## config.mk

```make
export PLATFORM = asap7
export DESIGN_NAME = dmi_arbiter_flat
export DESIGN_NICKNAME = d
export VERILOG_FILES = /design/src/rtl/dmi_arbiter_if.sv /design/src/rtl/dmi_arbiter.sv /design/src/flat_wrapper.sv
export SDC_FILE = /design/constraint.sdc
export NUM_CORES = 1
export LEC_CHECK = 0
export ABC_AREA = 1
export BUFFER_PORTS_ARGS = -buffer_cell BUFx2_ASAP7_75t_R
export CAP_MARGIN = 0
export CORE_MARGIN = 3
export CORE_UTILIZATION = 31
export CORNER = TC
export CTS_BUF_LIST = BUFx2_ASAP7_75t_R BUFx4_ASAP7_75t_R BUFx8_ASAP7_75t_R
export CTS_CLUSTER_DIAMETER = 20
export DETAILED_ROUTE_END_ITERATION = 7
export GPL_ROUTABILITY_DRIVEN = 0
export SYNTH_ARGS = -nofsm -noshare
export SYNTH_HDL_FRONTEND = slang
export SYNTH_SLANG_ARGS = --single-unit
```

## constraint.sdc

```tcl
# times in ps, capacitances in fF
create_clock -name sys_clk -period 280 [get_ports sys_clk]
set_clock_uncertainty 15 [all_clocks]
set_input_delay 14 -clock sys_clk [delete_from_list [all_inputs] [get_ports sys_clk]]
set_output_delay 14 -clock sys_clk [all_outputs]
set_load 1 [all_outputs]
```

## src/rtl/dmi_arbiter_if.sv

```systemverilog
// DMI request/response bundle between two debug masters, the arbiter and the debug module.
// The slave modport is the arbiter's view of the bus. The master modport is the surrounding fabric's view.
interface dmi_arbiter_if #(
  parameter int ADDR_W = 5,
  parameter int DATA_W = 32,
  parameter int OP_W   = 2
);
  localparam int RQ_W = ADDR_W + DATA_W + OP_W;
  localparam int RS_W = DATA_W + OP_W;

  logic            m0_req_valid;
  logic            m0_req_ready;
  logic [RQ_W-1:0] m0_req_bits;
  logic            m0_resp_valid;
  logic            m0_resp_ready;
  logic [RS_W-1:0] m0_resp_bits;

  logic            m1_req_valid;
  logic            m1_req_ready;
  logic [RQ_W-1:0] m1_req_bits;
  logic            m1_resp_valid;
  logic            m1_resp_ready;
  logic [RS_W-1:0] m1_resp_bits;

  logic            dm_req_valid;
  logic            dm_req_ready;
  logic [RQ_W-1:0] dm_req_bits;
  logic            dm_resp_valid;
  logic            dm_resp_ready;
  logic [RS_W-1:0] dm_resp_bits;

  modport slave (
    input  m0_req_valid, m0_req_bits, m0_resp_ready,
    input  m1_req_valid, m1_req_bits, m1_resp_ready,
    input  dm_req_ready, dm_resp_valid, dm_resp_bits,
    output m0_req_ready, m0_resp_valid, m0_resp_bits,
    output m1_req_ready, m1_resp_valid, m1_resp_bits,
    output dm_req_valid, dm_req_bits, dm_resp_ready
  );

  modport master (
    output m0_req_valid, m0_req_bits, m0_resp_ready,
    output m1_req_valid, m1_req_bits, m1_resp_ready,
    output dm_req_ready, dm_resp_valid, dm_resp_bits,
    input  m0_req_ready, m0_resp_valid, m0_resp_bits,
    input  m1_req_ready, m1_resp_valid, m1_resp_bits,
    input  dm_req_valid, dm_req_bits, dm_resp_ready
  );
endinterface

```

## src/rtl/dmi_arbiter.sv

```systemverilog
// Round-robin sharing of one DMI port between two masters, one transaction in flight.
// Timed-out transactions get an error response, and the late DM reply is later swallowed.
module dmi_arbiter #(
  parameter int ADDR_W  = 5,
  parameter int DATA_W  = 32,
  parameter int OP_W    = 2,
  parameter int TIMEOUT = 1024
) (
  input  logic            sys_clk,
  input  logic            sys_rstn,
  dmi_arbiter_if.slave    bus,
  output logic            busy,
  output logic            timeout_err
);

  localparam int RQ_W = ADDR_W + DATA_W + OP_W;
  localparam int RS_W = DATA_W + OP_W;
  localparam int TW   = (TIMEOUT > 2) ? $clog2(TIMEOUT) : 1;
  localparam logic [TW-1:0]   TMAX   = TW'((TIMEOUT == 0) ? 0 : TIMEOUT - 1);
  localparam logic [OP_W-1:0] OP_TMO = OP_W'(2);

  typedef enum logic [1:0] {
    ST_IDLE,
    ST_REQ,
    ST_WAIT,
    ST_RESP
  } state_e;

  state_e          state_q;
  logic [RQ_W-1:0] req_q;
  logic [RS_W-1:0] resp_q;
  logic            gnt_q;
  logic            last_grant_q;
  logic            stale_q;
  logic            timeout_err_q;
  logic [TW-1:0]   timer_q;

  logic grant0;
  logic grant1;
  logic is_idle;
  logic timeout_hit;
  logic gnt_resp_ready;

  // On a tie, the master that was not served last wins.
  assign grant0  = bus.m0_req_valid & (~bus.m1_req_valid | last_grant_q);
  assign grant1  = bus.m1_req_valid & (~bus.m0_req_valid | ~last_grant_q);
  assign is_idle = (state_q == ST_IDLE);

  assign bus.m0_req_ready  = sys_rstn & is_idle & grant0;
  assign bus.m1_req_ready  = sys_rstn & is_idle & grant1;

  assign bus.dm_req_valid  = (state_q == ST_REQ);
  assign bus.dm_req_bits   = req_q;
  assign bus.dm_resp_ready = sys_rstn & ((state_q == ST_WAIT) | stale_q);

  assign bus.m0_resp_valid = (state_q == ST_RESP) & ~gnt_q;
  assign bus.m1_resp_valid = (state_q == ST_RESP) &  gnt_q;
  assign bus.m0_resp_bits  = resp_q;
  assign bus.m1_resp_bits  = resp_q;

  assign busy        = ~is_idle;
  assign timeout_err = timeout_err_q;

  assign timeout_hit    = (TIMEOUT != 0) && (timer_q == TMAX);
  assign gnt_resp_ready = gnt_q ? bus.m1_resp_ready : bus.m0_resp_ready;

  always_ff @(posedge sys_clk) begin
    if (!sys_rstn) begin
      state_q       <= ST_IDLE;
      req_q         <= '0;
      resp_q        <= '0;
      gnt_q         <= 1'b0;
      last_grant_q  <= 1'b1;
      stale_q       <= 1'b0;
      timeout_err_q <= 1'b0;
      timer_q       <= '0;
    end else begin
      timeout_err_q <= 1'b0;

      // A reply to an abandoned transaction may arrive in any state and is discarded.
      if (state_q != ST_WAIT && stale_q && bus.dm_resp_valid) begin
        stale_q <= 1'b0;
      end

      case (state_q)
        ST_IDLE: begin
          if (grant0 || grant1) begin
            req_q   <= grant0 ? bus.m0_req_bits : bus.m1_req_bits;
            gnt_q   <= grant1;
            state_q <= ST_REQ;
          end
        end

        ST_REQ: begin
          if (bus.dm_req_ready) begin
            timer_q <= '0;
            state_q <= ST_WAIT;
          end
        end

        ST_WAIT: begin
          if (bus.dm_resp_valid) begin
            if (stale_q) begin
              stale_q <= 1'b0;
            end else begin
              resp_q  <= bus.dm_resp_bits;
              state_q <= ST_RESP;
            end
          end else if (timeout_hit) begin
            resp_q        <= {{DATA_W{1'b0}}, OP_TMO};
            timeout_err_q <= 1'b1;
            stale_q       <= 1'b1;
            state_q       <= ST_RESP;
          end else begin
            timer_q <= timer_q + 1'b1;
          end
        end

        ST_RESP: begin
          if (gnt_resp_ready) begin
            last_grant_q <= gnt_q;
            state_q      <= ST_IDLE;
          end
        end

        default: state_q <= ST_IDLE;
      endcase
    end
  end

endmodule

```

## src/flat_wrapper.sv

```systemverilog
// flat-port wrapper written by rule: the top's interface ports become plain ports
module dmi_arbiter_flat 
#(
  parameter int ADDR_W  = 5,
  parameter int DATA_W  = 32,
  parameter int OP_W    = 2,
  parameter int TIMEOUT = 1024
)
  (sys_clk, sys_rstn, busy, timeout_err, bus_m0_req_valid, bus_m0_req_bits, bus_m0_resp_ready, bus_m1_req_valid, bus_m1_req_bits, bus_m1_resp_ready, bus_dm_req_ready, bus_dm_resp_valid, bus_dm_resp_bits, bus_m0_req_ready, bus_m0_resp_valid, bus_m0_resp_bits, bus_m1_req_ready, bus_m1_resp_valid, bus_m1_resp_bits, bus_dm_req_valid, bus_dm_req_bits, bus_dm_resp_ready);
  dmi_arbiter_if #(.ADDR_W(ADDR_W), .DATA_W(DATA_W), .OP_W(OP_W)) bus_i ();
  input  logic sys_clk;
  input  logic sys_rstn;
  output logic busy;
  output logic timeout_err;
  input wire logic [$bits(bus_i.m0_req_valid)-1:0] bus_m0_req_valid;
  input wire logic [$bits(bus_i.m0_req_bits)-1:0] bus_m0_req_bits;
  input wire logic [$bits(bus_i.m0_resp_ready)-1:0] bus_m0_resp_ready;
  input wire logic [$bits(bus_i.m1_req_valid)-1:0] bus_m1_req_valid;
  input wire logic [$bits(bus_i.m1_req_bits)-1:0] bus_m1_req_bits;
  input wire logic [$bits(bus_i.m1_resp_ready)-1:0] bus_m1_resp_ready;
  input wire logic [$bits(bus_i.dm_req_ready)-1:0] bus_dm_req_ready;
  input wire logic [$bits(bus_i.dm_resp_valid)-1:0] bus_dm_resp_valid;
  input wire logic [$bits(bus_i.dm_resp_bits)-1:0] bus_dm_resp_bits;
  output wire logic [$bits(bus_i.m0_req_ready)-1:0] bus_m0_req_ready;
  output wire logic [$bits(bus_i.m0_resp_valid)-1:0] bus_m0_resp_valid;
  output wire logic [$bits(bus_i.m0_resp_bits)-1:0] bus_m0_resp_bits;
  output wire logic [$bits(bus_i.m1_req_ready)-1:0] bus_m1_req_ready;
  output wire logic [$bits(bus_i.m1_resp_valid)-1:0] bus_m1_resp_valid;
  output wire logic [$bits(bus_i.m1_resp_bits)-1:0] bus_m1_resp_bits;
  output wire logic [$bits(bus_i.dm_req_valid)-1:0] bus_dm_req_valid;
  output wire logic [$bits(bus_i.dm_req_bits)-1:0] bus_dm_req_bits;
  output wire logic [$bits(bus_i.dm_resp_ready)-1:0] bus_dm_resp_ready;
  assign bus_i.m0_req_valid = bus_m0_req_valid;
  assign bus_i.m0_req_bits = bus_m0_req_bits;
  assign bus_i.m0_resp_ready = bus_m0_resp_ready;
  assign bus_i.m1_req_valid = bus_m1_req_valid;
  assign bus_i.m1_req_bits = bus_m1_req_bits;
  assign bus_i.m1_resp_ready = bus_m1_resp_ready;
  assign bus_i.dm_req_ready = bus_dm_req_ready;
  assign bus_i.dm_resp_valid = bus_dm_resp_valid;
  assign bus_i.dm_resp_bits = bus_dm_resp_bits;
  assign bus_m0_req_ready = bus_i.m0_req_ready;
  assign bus_m0_resp_valid = bus_i.m0_resp_valid;
  assign bus_m0_resp_bits = bus_i.m0_resp_bits;
  assign bus_m1_req_ready = bus_i.m1_req_ready;
  assign bus_m1_resp_valid = bus_i.m1_resp_valid;
  assign bus_m1_resp_bits = bus_i.m1_resp_bits;
  assign bus_dm_req_valid = bus_i.dm_req_valid;
  assign bus_dm_req_bits = bus_i.dm_req_bits;
  assign bus_dm_resp_ready = bus_i.dm_resp_ready;
  dmi_arbiter #(.ADDR_W(ADDR_W), .DATA_W(DATA_W), .OP_W(OP_W), .TIMEOUT(TIMEOUT)) u_core (.sys_clk(sys_clk), .sys_rstn(sys_rstn), .bus(bus_i), .busy(busy), .timeout_err(timeout_err));
endmodule
```

==> impl_metrics.yaml, run 1 <==
outcome:
  run_status: "completed"
critical_path:
  worstPathArrival_ps: 313
  critical_path_class: "reg -> reg"
  worst_ep_required_time_ps: 319
  startpoint_type: "flip-flop"
  r2r_start: "u_core.state_q[1]$_SDFFE_PN0P_"
  path_max_fanout: 39
  r2r_slack_ps: 6
  cp-end-kind: "flip-flop"
  reg2reg_to: "u_core.bus.dm_req_bits[38]$_SDFFE_PN0P_"
  reg2reg_depth: 7
detailed_routing:
  route.detailed.drc: 0
  vias_per_cell: 5.85
  wirelength_m2_um: 873
  drt_iter0_markers: 133
  ant_nets: 0
  wl_m3_um: 1030
  wire_per_inst_um: 2.09
  highest-signal-layer: "M6"
  wirelength_um: 2650
  wl_m4_um: 610
  vias: 7407
  dr.pass1.iters: 4
clock_network:
  clock_latency_ps: 66
  cts_buffer_depth: 2
  cts_tree: "done"
  cts-htree-levels: 3
  cts_made_buffers: 9
  clk_pin_slew_ps: 29
  clock-sinks: 89
  cts_root_buf: "BUFx4"
power_and_ir_drop:
  leakagePower_nw: 108
  power_density_mw_per_mm2: 11000
  vdd_drop_max_uv: 3290
  power_mw: 1.26
worst_hold_path:
  holdPathStages: 5
  worstHoldPathType: "in -> reg"
  min_to: "u_core.bus.dm_req_bits[23]$_SDFFE_PN0P_"
  min-delay-start: "bus_m1_req_bits[23]"
sta:
  slew_headroom_pct: 71.3
  worstMarginPinSlew_ps: 91.9
  fin_tns_setup_ps: 0
  fin_crit_sh_pct: 97.8
  setup_violations: 0
  maxSlewViolCount: 0
  hold_viol: 0
  min_period_ps: 274
  fmax_mhz: 3650
  setup_ws_ps: 6.02
synthesis:
  ys_warn_count: 1
  syn_nets: 782
  syn_inst: 662
  avgSynthCellArea_um2: 0.111
  synth.top_cell.area_share_pct: 35.3
  synth_area_leader_cell: "DFFHQNx1"
  synth.cell_area_um2: 73.5
  netlist-cell-type-count: 21
  synth_seq_cells: 89
  synth_area_leaders: "DFFHQNx1 (35%), OA21x2 (12%), INVx1 (8.0%)"
  synth-seq-area-share_pct: 35.3
die:
  start_util_pct: 31.7
  rows: 56
  die_h_um: 21.4
  core_area_um2: 232
  die_w_um: 21.4
  design.die.area_um2: 458
  ios: 235
layout:
  drive_above_1_share_pct: 61.4
  antennaDiodeCount: 0
  fin_cells: 1267
  area_growth_pct: 56.1
  n_fill_cell: 1177
  nets: 1270
placement:
  numPortBuffers: 234
  dpl.hpwl_um: 1810
  dp_cells: 955
  dp_slack_ps: 1.10
run:
  maxCapViolCount: 0
grt:
  grt_util_all_layers_pct: 6.40
  grt_pass1_wl_um: 3700
  grt_pass1_vias: 6608
  grt_overflow: 0
  grt_max_degree: 50
## placed cells by master, fill, tap and decap left out, types with 2 or more instances in the layout
master      n
NAND3x1     4
BUFx6f      7
INVx2       6
INVx6       2
AND2x2     44
BUFx3      22
AND3x1      5
NAND2x1    55
BUFx2     516
INVx3       2
NOR2x2      2
AOI21x1    49
BUFx4      11
OAI21x1     9
NAND2x2     3
OR4x1      34
AO21x1     43
OA21x2     86
NOR2x1     25
DFFHQNx1   89
BUFx10      3
INVx1     131
## report_power, final
part | switching (mW) | internal (mW)
clock network | 0.142 | 0.0803
logic | 0.262 | 0.302
registers | 0.0167 | 0.461
## state kept, by name, indices dropped and copies added, names as in the netlist
name	flops
u_core.last_grant_q	1
u_core.gnt_q	1
u_core.stale_q	1
u_core.timeout_err	1
u_core.bus.m0_resp_bits	34
u_core.bus.dm_req_bits	39
u_core.state_q	2
u_core.timer_q	10
## per-stage QoR
| step | util, % | area (um^2) | hold slack, ps |
|---|---|---|---|
| after floorplan | - | 73.6 | 11.1 |
| after global placement | 39.1 | 90.6 | 37.2 |
| after detailed placement | 39.1 | 90.6 | 37.4 |
| after CTS | 46.6 | 108 | -33.0 |
| after global routing | 49.5 | 115 | -0.274 |
| final | 49.5 | 115 | 3.81 |
## layout make-up
type	instances	area, um^2	share of cell area [%]
inverter	136	6.04	5.26
multi-input combinational	363	36.2	31.6
timing repair buffer	551	41.6	36.3
sequential	89	26.0	22.6
tap	112	3.27	2.85
clock buffer	10	1.09	0.953
clock inverter	6	0.510	0.445
## worst max-delay path, stage by stage, from the launching register on
cell and delay (ps):
DFFHQNx1 62, BUFx3 25, AND2x2 28, INVx2 11, NOR2x1 15, BUFx6f 31, OA21x2 36, OA21x2 21
## cell usage after synthesis
cell type / n
DFFHQNx1: 89
OA21x2: 86
NAND2x2: 1
AND2x2: 44
BUFx2: 68
AO21x1: 43
NOR2x2: 1
AOI21x1: 49
BUFx6f: 3
AO221x1: 1
AND3x1: 5
NOR2x1: 26
NAND2x1: 57
OR4x1: 34
NOR3x1: 2
BUFx3: 3
XOR2x2: 1
INVx2: 2
INVx1: 134
OAI21x1: 9
NAND3x1: 4
## kinds of logic after synthesis
| family | count (synthesis) | share of synthesized area (%) |
|---|---|---|
| AOI/OAI and AO/OA | 188 | 26.5 |
| DFF | 89 | 35.3 |
| buffers and inverters | 210 | 15.8 |
| and+or+nand+nor | 174 | 22.1 |
| xor gates and xnor gates | 1 | 0.218 |
## worst max-delay path by stage
stage	startpoint	endpoint	slack (ps)
finish	u_core.state_q[1]$_SDFFE_PN0P_	u_core.bus.dm_req_bits[38]$_SDFFE_PN0P_	6
CTS	u_core.state_q[1]$_SDFFE_PN0P_	bus_dm_resp_ready	-1
floorplan	u_core.timer_q[1]$_SDFFE_PN0P_	u_core.bus.m0_resp_bits[22]$_SDFFE_PN0P_	3
detailed placement	u_core.state_q[1]$_SDFFE_PN0P_	u_core.timer_q[5]$_SDFFE_PN0P_	1
global placement	u_core.state_q[1]$_SDFFE_PN0P_	u_core.timer_q[8]$_SDFFE_PN0P_	3
global route	u_core.state_q[1]$_SDFFE_PN0P_	u_core.bus.dm_req_bits[7]$_SDFFE_PN0P_	-0.8
## routing by layer
layer / global-route usage [%] / vias to the layer above
M1: - / 3023
M2: 12.4 / 3755
M3: 10.2 / 520
M4: 7.40 / 105
M5: 2.02 / 4
M6: 0 / 0
M7: 0 / -
## what timing repair did
item / in CTS / in global routing
pin swaps: 2 / 1
setup buffers: 9 / 1
hold endpoints to repair: 84 / 40
setup endpoints to repair: 8 / 74
hold buffers: 198 / 86
gates resized for setup: 9 / 12
cloned: 2 / 1
No activity file was read; power rests on OpenSTA's default activity.
==> run 2: changes to the inputs <==
Settings changed: CORE_UTILIZATION 31 to 46, PLACE_DENSITY set to 0.8, RECOVER_POWER set to 50.
==> impl_metrics.yaml, run 2 (synthesis gave the netlist of run 1 again) <==
critical_path:
  critical_path_class: "reg -> reg"
  startpoint_type: "flip-flop"
  worstPathCellList: "BUFx3 -> BUFx3 -> NAND3x1 -> NOR2x1 -> AOI21x1 -> BUFx6f -> NAND2x1 -> AOI21x1"
  crit_family: "buffers and inverters"
  crit_slowest_cell: "DFFHQNx1"
  critPathBufInv: 3
  worstPathArrival_ps: 310
  crit_path_max_incr_delay_ps: 67
  path_max_fanout: 17
  worst_ep_required_time_ps: 316
  cp-end-kind: "flip-flop"
  crit_path_start: "u_core.state_q[0]$_SDFFE_PN0P_"
  r2r_start: "u_core.state_q[0]$_SDFFE_PN0P_"
clock_network:
  clock_latency_ps: 65
  cts_tree: "done"
  cts_made_buffers: 9
  cts-htree-levels: 3
  cts_root_buf: "BUFx4"
  cts_buffer_depth: 2
  clock-sinks: 89
  clk_pin_slew_ps: 25
worst_hold_path:
  min-delay-start: "bus_dm_req_ready"
  worstHoldPathType: "in -> reg"
run:
  maxCapViolCount: 0
sta:
  min_period_ps: 274
  fmax_mhz: 3650
  worstMarginPinSlew_ps: 139
  hold_viol: 0
  rsz0062_at_grt: "yes"
  fin_crit_sh_pct: 97.7
  setup_violations: 0
  maxSlewViolCount: 0
  holdWs_ps: 1.85
  slew_headroom_pct: 56.7
grt:
  grt_overflow: 0
  grt_pass1_vias: 6730
  grt_pass1_wl_um: 3730
  grt_util_all_layers_pct: 8.54
  grt_max_degree: 50
outcome:
  run_status: "completed"
placement:
  dp_cells: 937
  numPortBuffers: 234
  dpl.hpwl_um: 1730
detailed_routing:
  vias: 7633
  wirelength_um: 2790
  ant_nets: 0
  vias_per_cell: 6.22
  dr.pass1.iters: 4
  wire_per_inst_um: 2.27
  drt_iter0_markers: 131
  route.detailed.drc: 0
layout:
  layout_common_cells: "BUFx2 (496), INVx1 (129), DFFHQNx1 (89), OA21x2 (86), NAND2x1 (55)"
  layout_commonest_cell: "BUFx2"
  n_fill_cell: 653
  area_growth_pct: 53.6
  drive_above_1_share_pct: 61.0
  nets: 1253
  antennaDiodeCount: 0
  largest_register_ffs: 39
  fin_cells: 1227
die:
  die_w_um: 18.6
  ios: 235
  core_area_um2: 153
  design.die.area_um2: 347
  start_util_pct: 48.1
  rows: 45
  die_h_um: 18.6
power_and_ir_drop:
  leakagePower_nw: 107
  vdd_drop_max_uv: 3850
  power_density_mw_per_mm2: 11300
  power_mw: 1.28
-- run 2: cell types whose count changed in the layout (fill, tap and decap cells not counted), sizes merged --
cell and delta:
INV -3, BUF -15
-- run 2: timing repair --
item	4_1_cts	5_1_grt
hold buffers	194	69
resized for setup	9	11
setup buffers	8	1
endpoints found under the setup margin	3	37
hold endpoints to repair	80	40
pin swaps	2	3
gates cloned	2	3
-- run 2: power by group --
part	internal (mW)	leakage [nW]	switching, mW
sequential	0.462	19.8	0.0192
clock	0.0886	1.80	0.125
combinational	0.309	85.1	0.272
-- run 2: worst register-to-register path, delay by kind of cell (launching register included) --
| kind | cells | stage delay [ps] |
|---|---|---|
| buffers and inverters | 3 | 83 |
| AOI/OAI and AO/OA | 2 | 37 |
| and+or+nand+nor | 3 | 57 |
| DFF | 1 | 67 |
-- run 2: cell type report --
class                      count  area [um^2]  area share, %
timing repair buffer         534         40.4           35.8
sequential                    89         26.0           23.0
inverter                     136         6.05           5.36
clock buffer                  12         1.34           1.19
tap                           90         2.62           2.33
multi-input combinational    363         36.2           32.1
clock inverter                 3        0.190          0.168
-- run 2: path summary, 6_finish.rpt --
path / to / slack [ps] / cells past startpoint
worst min-delay path: u_core.state_q[0]$_SDFFE_PN0P_ / 2 / 7
worst min register to register: u_core.bus.m0_resp_bits[1]$_SDFFE_PN0P_ / 38 / 1
worst max-delay path: u_core.bus.m0_resp_bits[11]$_SDFFE_PN0P_ / 6 / 8
worst max register to register: u_core.bus.m0_resp_bits[11]$_SDFFE_PN0P_ / 6 / 8
-- run 2: per-stage QoR --
step | instance area (um^2) | util (%) | TNS [ps] | setup WS, ps
5_1_grt | 113 | 73.8 | -17.9 | -1.99
3_5_place_dp | 90.2 | 59.0 | 0 | 13.2
2_1_floorplan | 73.6 | - | 0 | 3.18
3_3_place_gp | 90.2 | 59.0 | 0 | 17.2
4_1_cts | 107 | 70.1 | 0 | 1.65
6_report | 113 | 73.8 | 0 | 6.39
-- run 2: per-layer routing --
| layer | part of all wire (%) | GRT usage (%) | wire length (um) |
|---|---|---|---|
| M7 | 0 | 0 | 0 |
| M6 | 0 | 0 | 0 |
| M2 | 30 | 15.7 | 848 |
| M5 | 4.9 | 3.10 | 137 |
| M3 | 43 | 14.8 | 1190 |
| M4 | 22 | 8.87 | 614 |
==> run 3: changes to the inputs <==
Settings changed: CORE_UTILIZATION 46 to 50, PLACE_DENSITY 0.8 to 0.82, SLEW_MARGIN set to 20.
Clock period 280 ps to 290 ps, I/O delays scaled along.
==> impl_metrics.yaml, run 3 (synthesis gave the netlist of run 1 again) <==
clock_network:
  clock-sinks: 89
  cts_buffer_depth: 2
  cts_root_buf: "BUFx4"
  cts-htree-levels: 3
  clock_latency_ps: 65
  clk_pin_slew_ps: 27
  cts_made_buffers: 9
  cts_tree: "done"
detailed_routing:
  drt_iter0_markers: 135
  wirelength_um: 2700
  wire_per_inst_um: 2.23
  wirelength_m2_um: 780
  wl_m3_um: 1150
  vias: 7523
  wl_m4_um: 590
  dr.pass1.iters: 4
  route.detailed.drc: 0
  ant_nets: 0
  vias_per_cell: 6.23
critical_path:
  crit_family: "buffers and inverters"
  cpMostUsedCell: "OA21x2"
  crit_path_max_incr_delay_ps: 67
  critical_path_class: "reg -> reg"
  worst_ep_required_time_ps: 330
  crit_slowest_cell: "DFFHQNx1"
  worstPathCellList: "BUFx3 -> AND2x2 -> INVx2 -> NOR2x1 -> BUFx10 -> OA21x2 -> OA21x2 -> BUFx2"
  worstPathArrival_ps: 329
  cp-end-kind: "flip-flop"
  critPathBufInv: 4
  startpoint_type: "flip-flop"
  path_max_fanout: 39
sta:
  setup_violations: 0
  maxSlewViolCount: 0
  slew_headroom_pct: 58.1
  setup_ws_ps: 1.59
  fin_crit_sh_pct: 99.5
  fmax_mhz: 3470
  worstMarginPinSlew_ps: 134
  hold_viol: 0
  min_period_ps: 288
layout:
  fin_cells: 1208
  final_core_util_pct: 77.2
  nets: 1235
  largest_register_ffs: 39
  area_growth_pct: 50.9
  drive_above_1_share_pct: 59.9
  antennaDiodeCount: 0
  layout_commonest_cell: "BUFx2"
  layout_common_cells: "BUFx2 (487), INVx1 (132), DFFHQNx1 (89), OA21x2 (86), NAND2x1 (55)"
  n_fill_cell: 597
  fin_area_um2: 111
grt:
  grt_pass1_vias: 6952
  grt_pass1_wl_um: 3740
  grt_max_degree: 50
  grt_overflow: 0
  grt_util_all_layers_pct: 9.08
placement:
  dp_cells: 933
  numPortBuffers: 234
  placed_cell_area_um2: 89.8
  dp_slack_ps: 10.3
  dpl.hpwl_um: 1720
die:
  die_h_um: 18.1
  design.die.area_um2: 328
  rows: 44
  core_area_um2: 144
  ios: 235
  start_util_pct: 51.1
  die_w_um: 18.1
power_and_ir_drop:
  leakagePower_nw: 104
  vdd_drop_max_uv: 3930
  power_density_mw_per_mm2: 11100
worst_hold_path:
  worstHoldPathType: "in -> reg"
outcome:
  run_status: "completed"
run:
  maxCapViolCount: 0
## run 3: cell types whose count changed in the layout (fill, tap and decap cells not counted), sizes merged
cell,change
BUF,-16
INV,-1
## run 3: cell type report
class,count,area [um^2],share of cell area [%]
inverter,136,6.01,5.42
sequential,89,26.0,23.4
timing repair buffer,516,38.7,34.9
clock buffer,14,1.59,1.43
multi-input combinational,363,36.0,32.5
clock inverter,2,0.131,0.118
tap,88,2.57,2.31
## run 3: repair_timing
item	CTS	global route
endpoints found under the setup margin	1	11
hold buffers	192	59
gates cloned	2	0
pin swaps	1	2
setup buffers	5	1
endpoints found under the hold margin	85	34
gates resized for setup	4	5
## run 3: metrics by stage
step	power [mW]	hold slack [ps]	setup TNS, ps
2_1_floorplan	0.803	11.6	0
3_3_place_gp	0.923	37.5	0
3_5_place_dp	0.925	38.0	0
4_1_cts	1.20	-28.8	0
5_1_grt	1.27	-0.0604	-0.353
6_report	1.23	1.54	0
## run 3: routing by layer
layer  part of all wire [%]  global-route usage, %  vias to the layer above
M6                        0                      0                        0
M1                        -                      -                     2954
M2                       29                   16.5                     3773
M5                      6.3                   3.72                        4
M3                       43                   16.2                      662
M4                       22                   8.71                      130
M7                        0                      0                        -
## run 3: final timing paths
path                                                               from                                        to  slack, ps  depth (start not counted)
worst min register to register  u_core.bus.m0_resp_bits[1]$_SDFFE_PN0P_   u_core.bus.m0_resp_bits[1]$_SDFFE_PN0P_         38                          1
worst min-delay path                               bus_dm_resp_bits[32]  u_core.bus.m0_resp_bits[32]$_SDFFE_PN0P_          2                          6
worst max register to register           u_core.state_q[0]$_SDFFE_PN0P_   u_core.bus.dm_req_bits[29]$_SDFFE_PN0P_          2                          8
worst max-delay path                     u_core.state_q[0]$_SDFFE_PN0P_   u_core.bus.dm_req_bits[29]$_SDFFE_PN0P_          2                          8
## run 3: tightest hold or removal path, delay by kind of cell
kind,cells,cell delay (ps)
AO/OA/AOI/OAI,1,9
buffers and inverters,4,56
AND/OR/NAND/NOR,1,16
## run 3: where the power goes
part           internal (mW)  switching, mW
registers              0.446         0.0178
clock network         0.0994          0.121
logic                  0.287          0.257
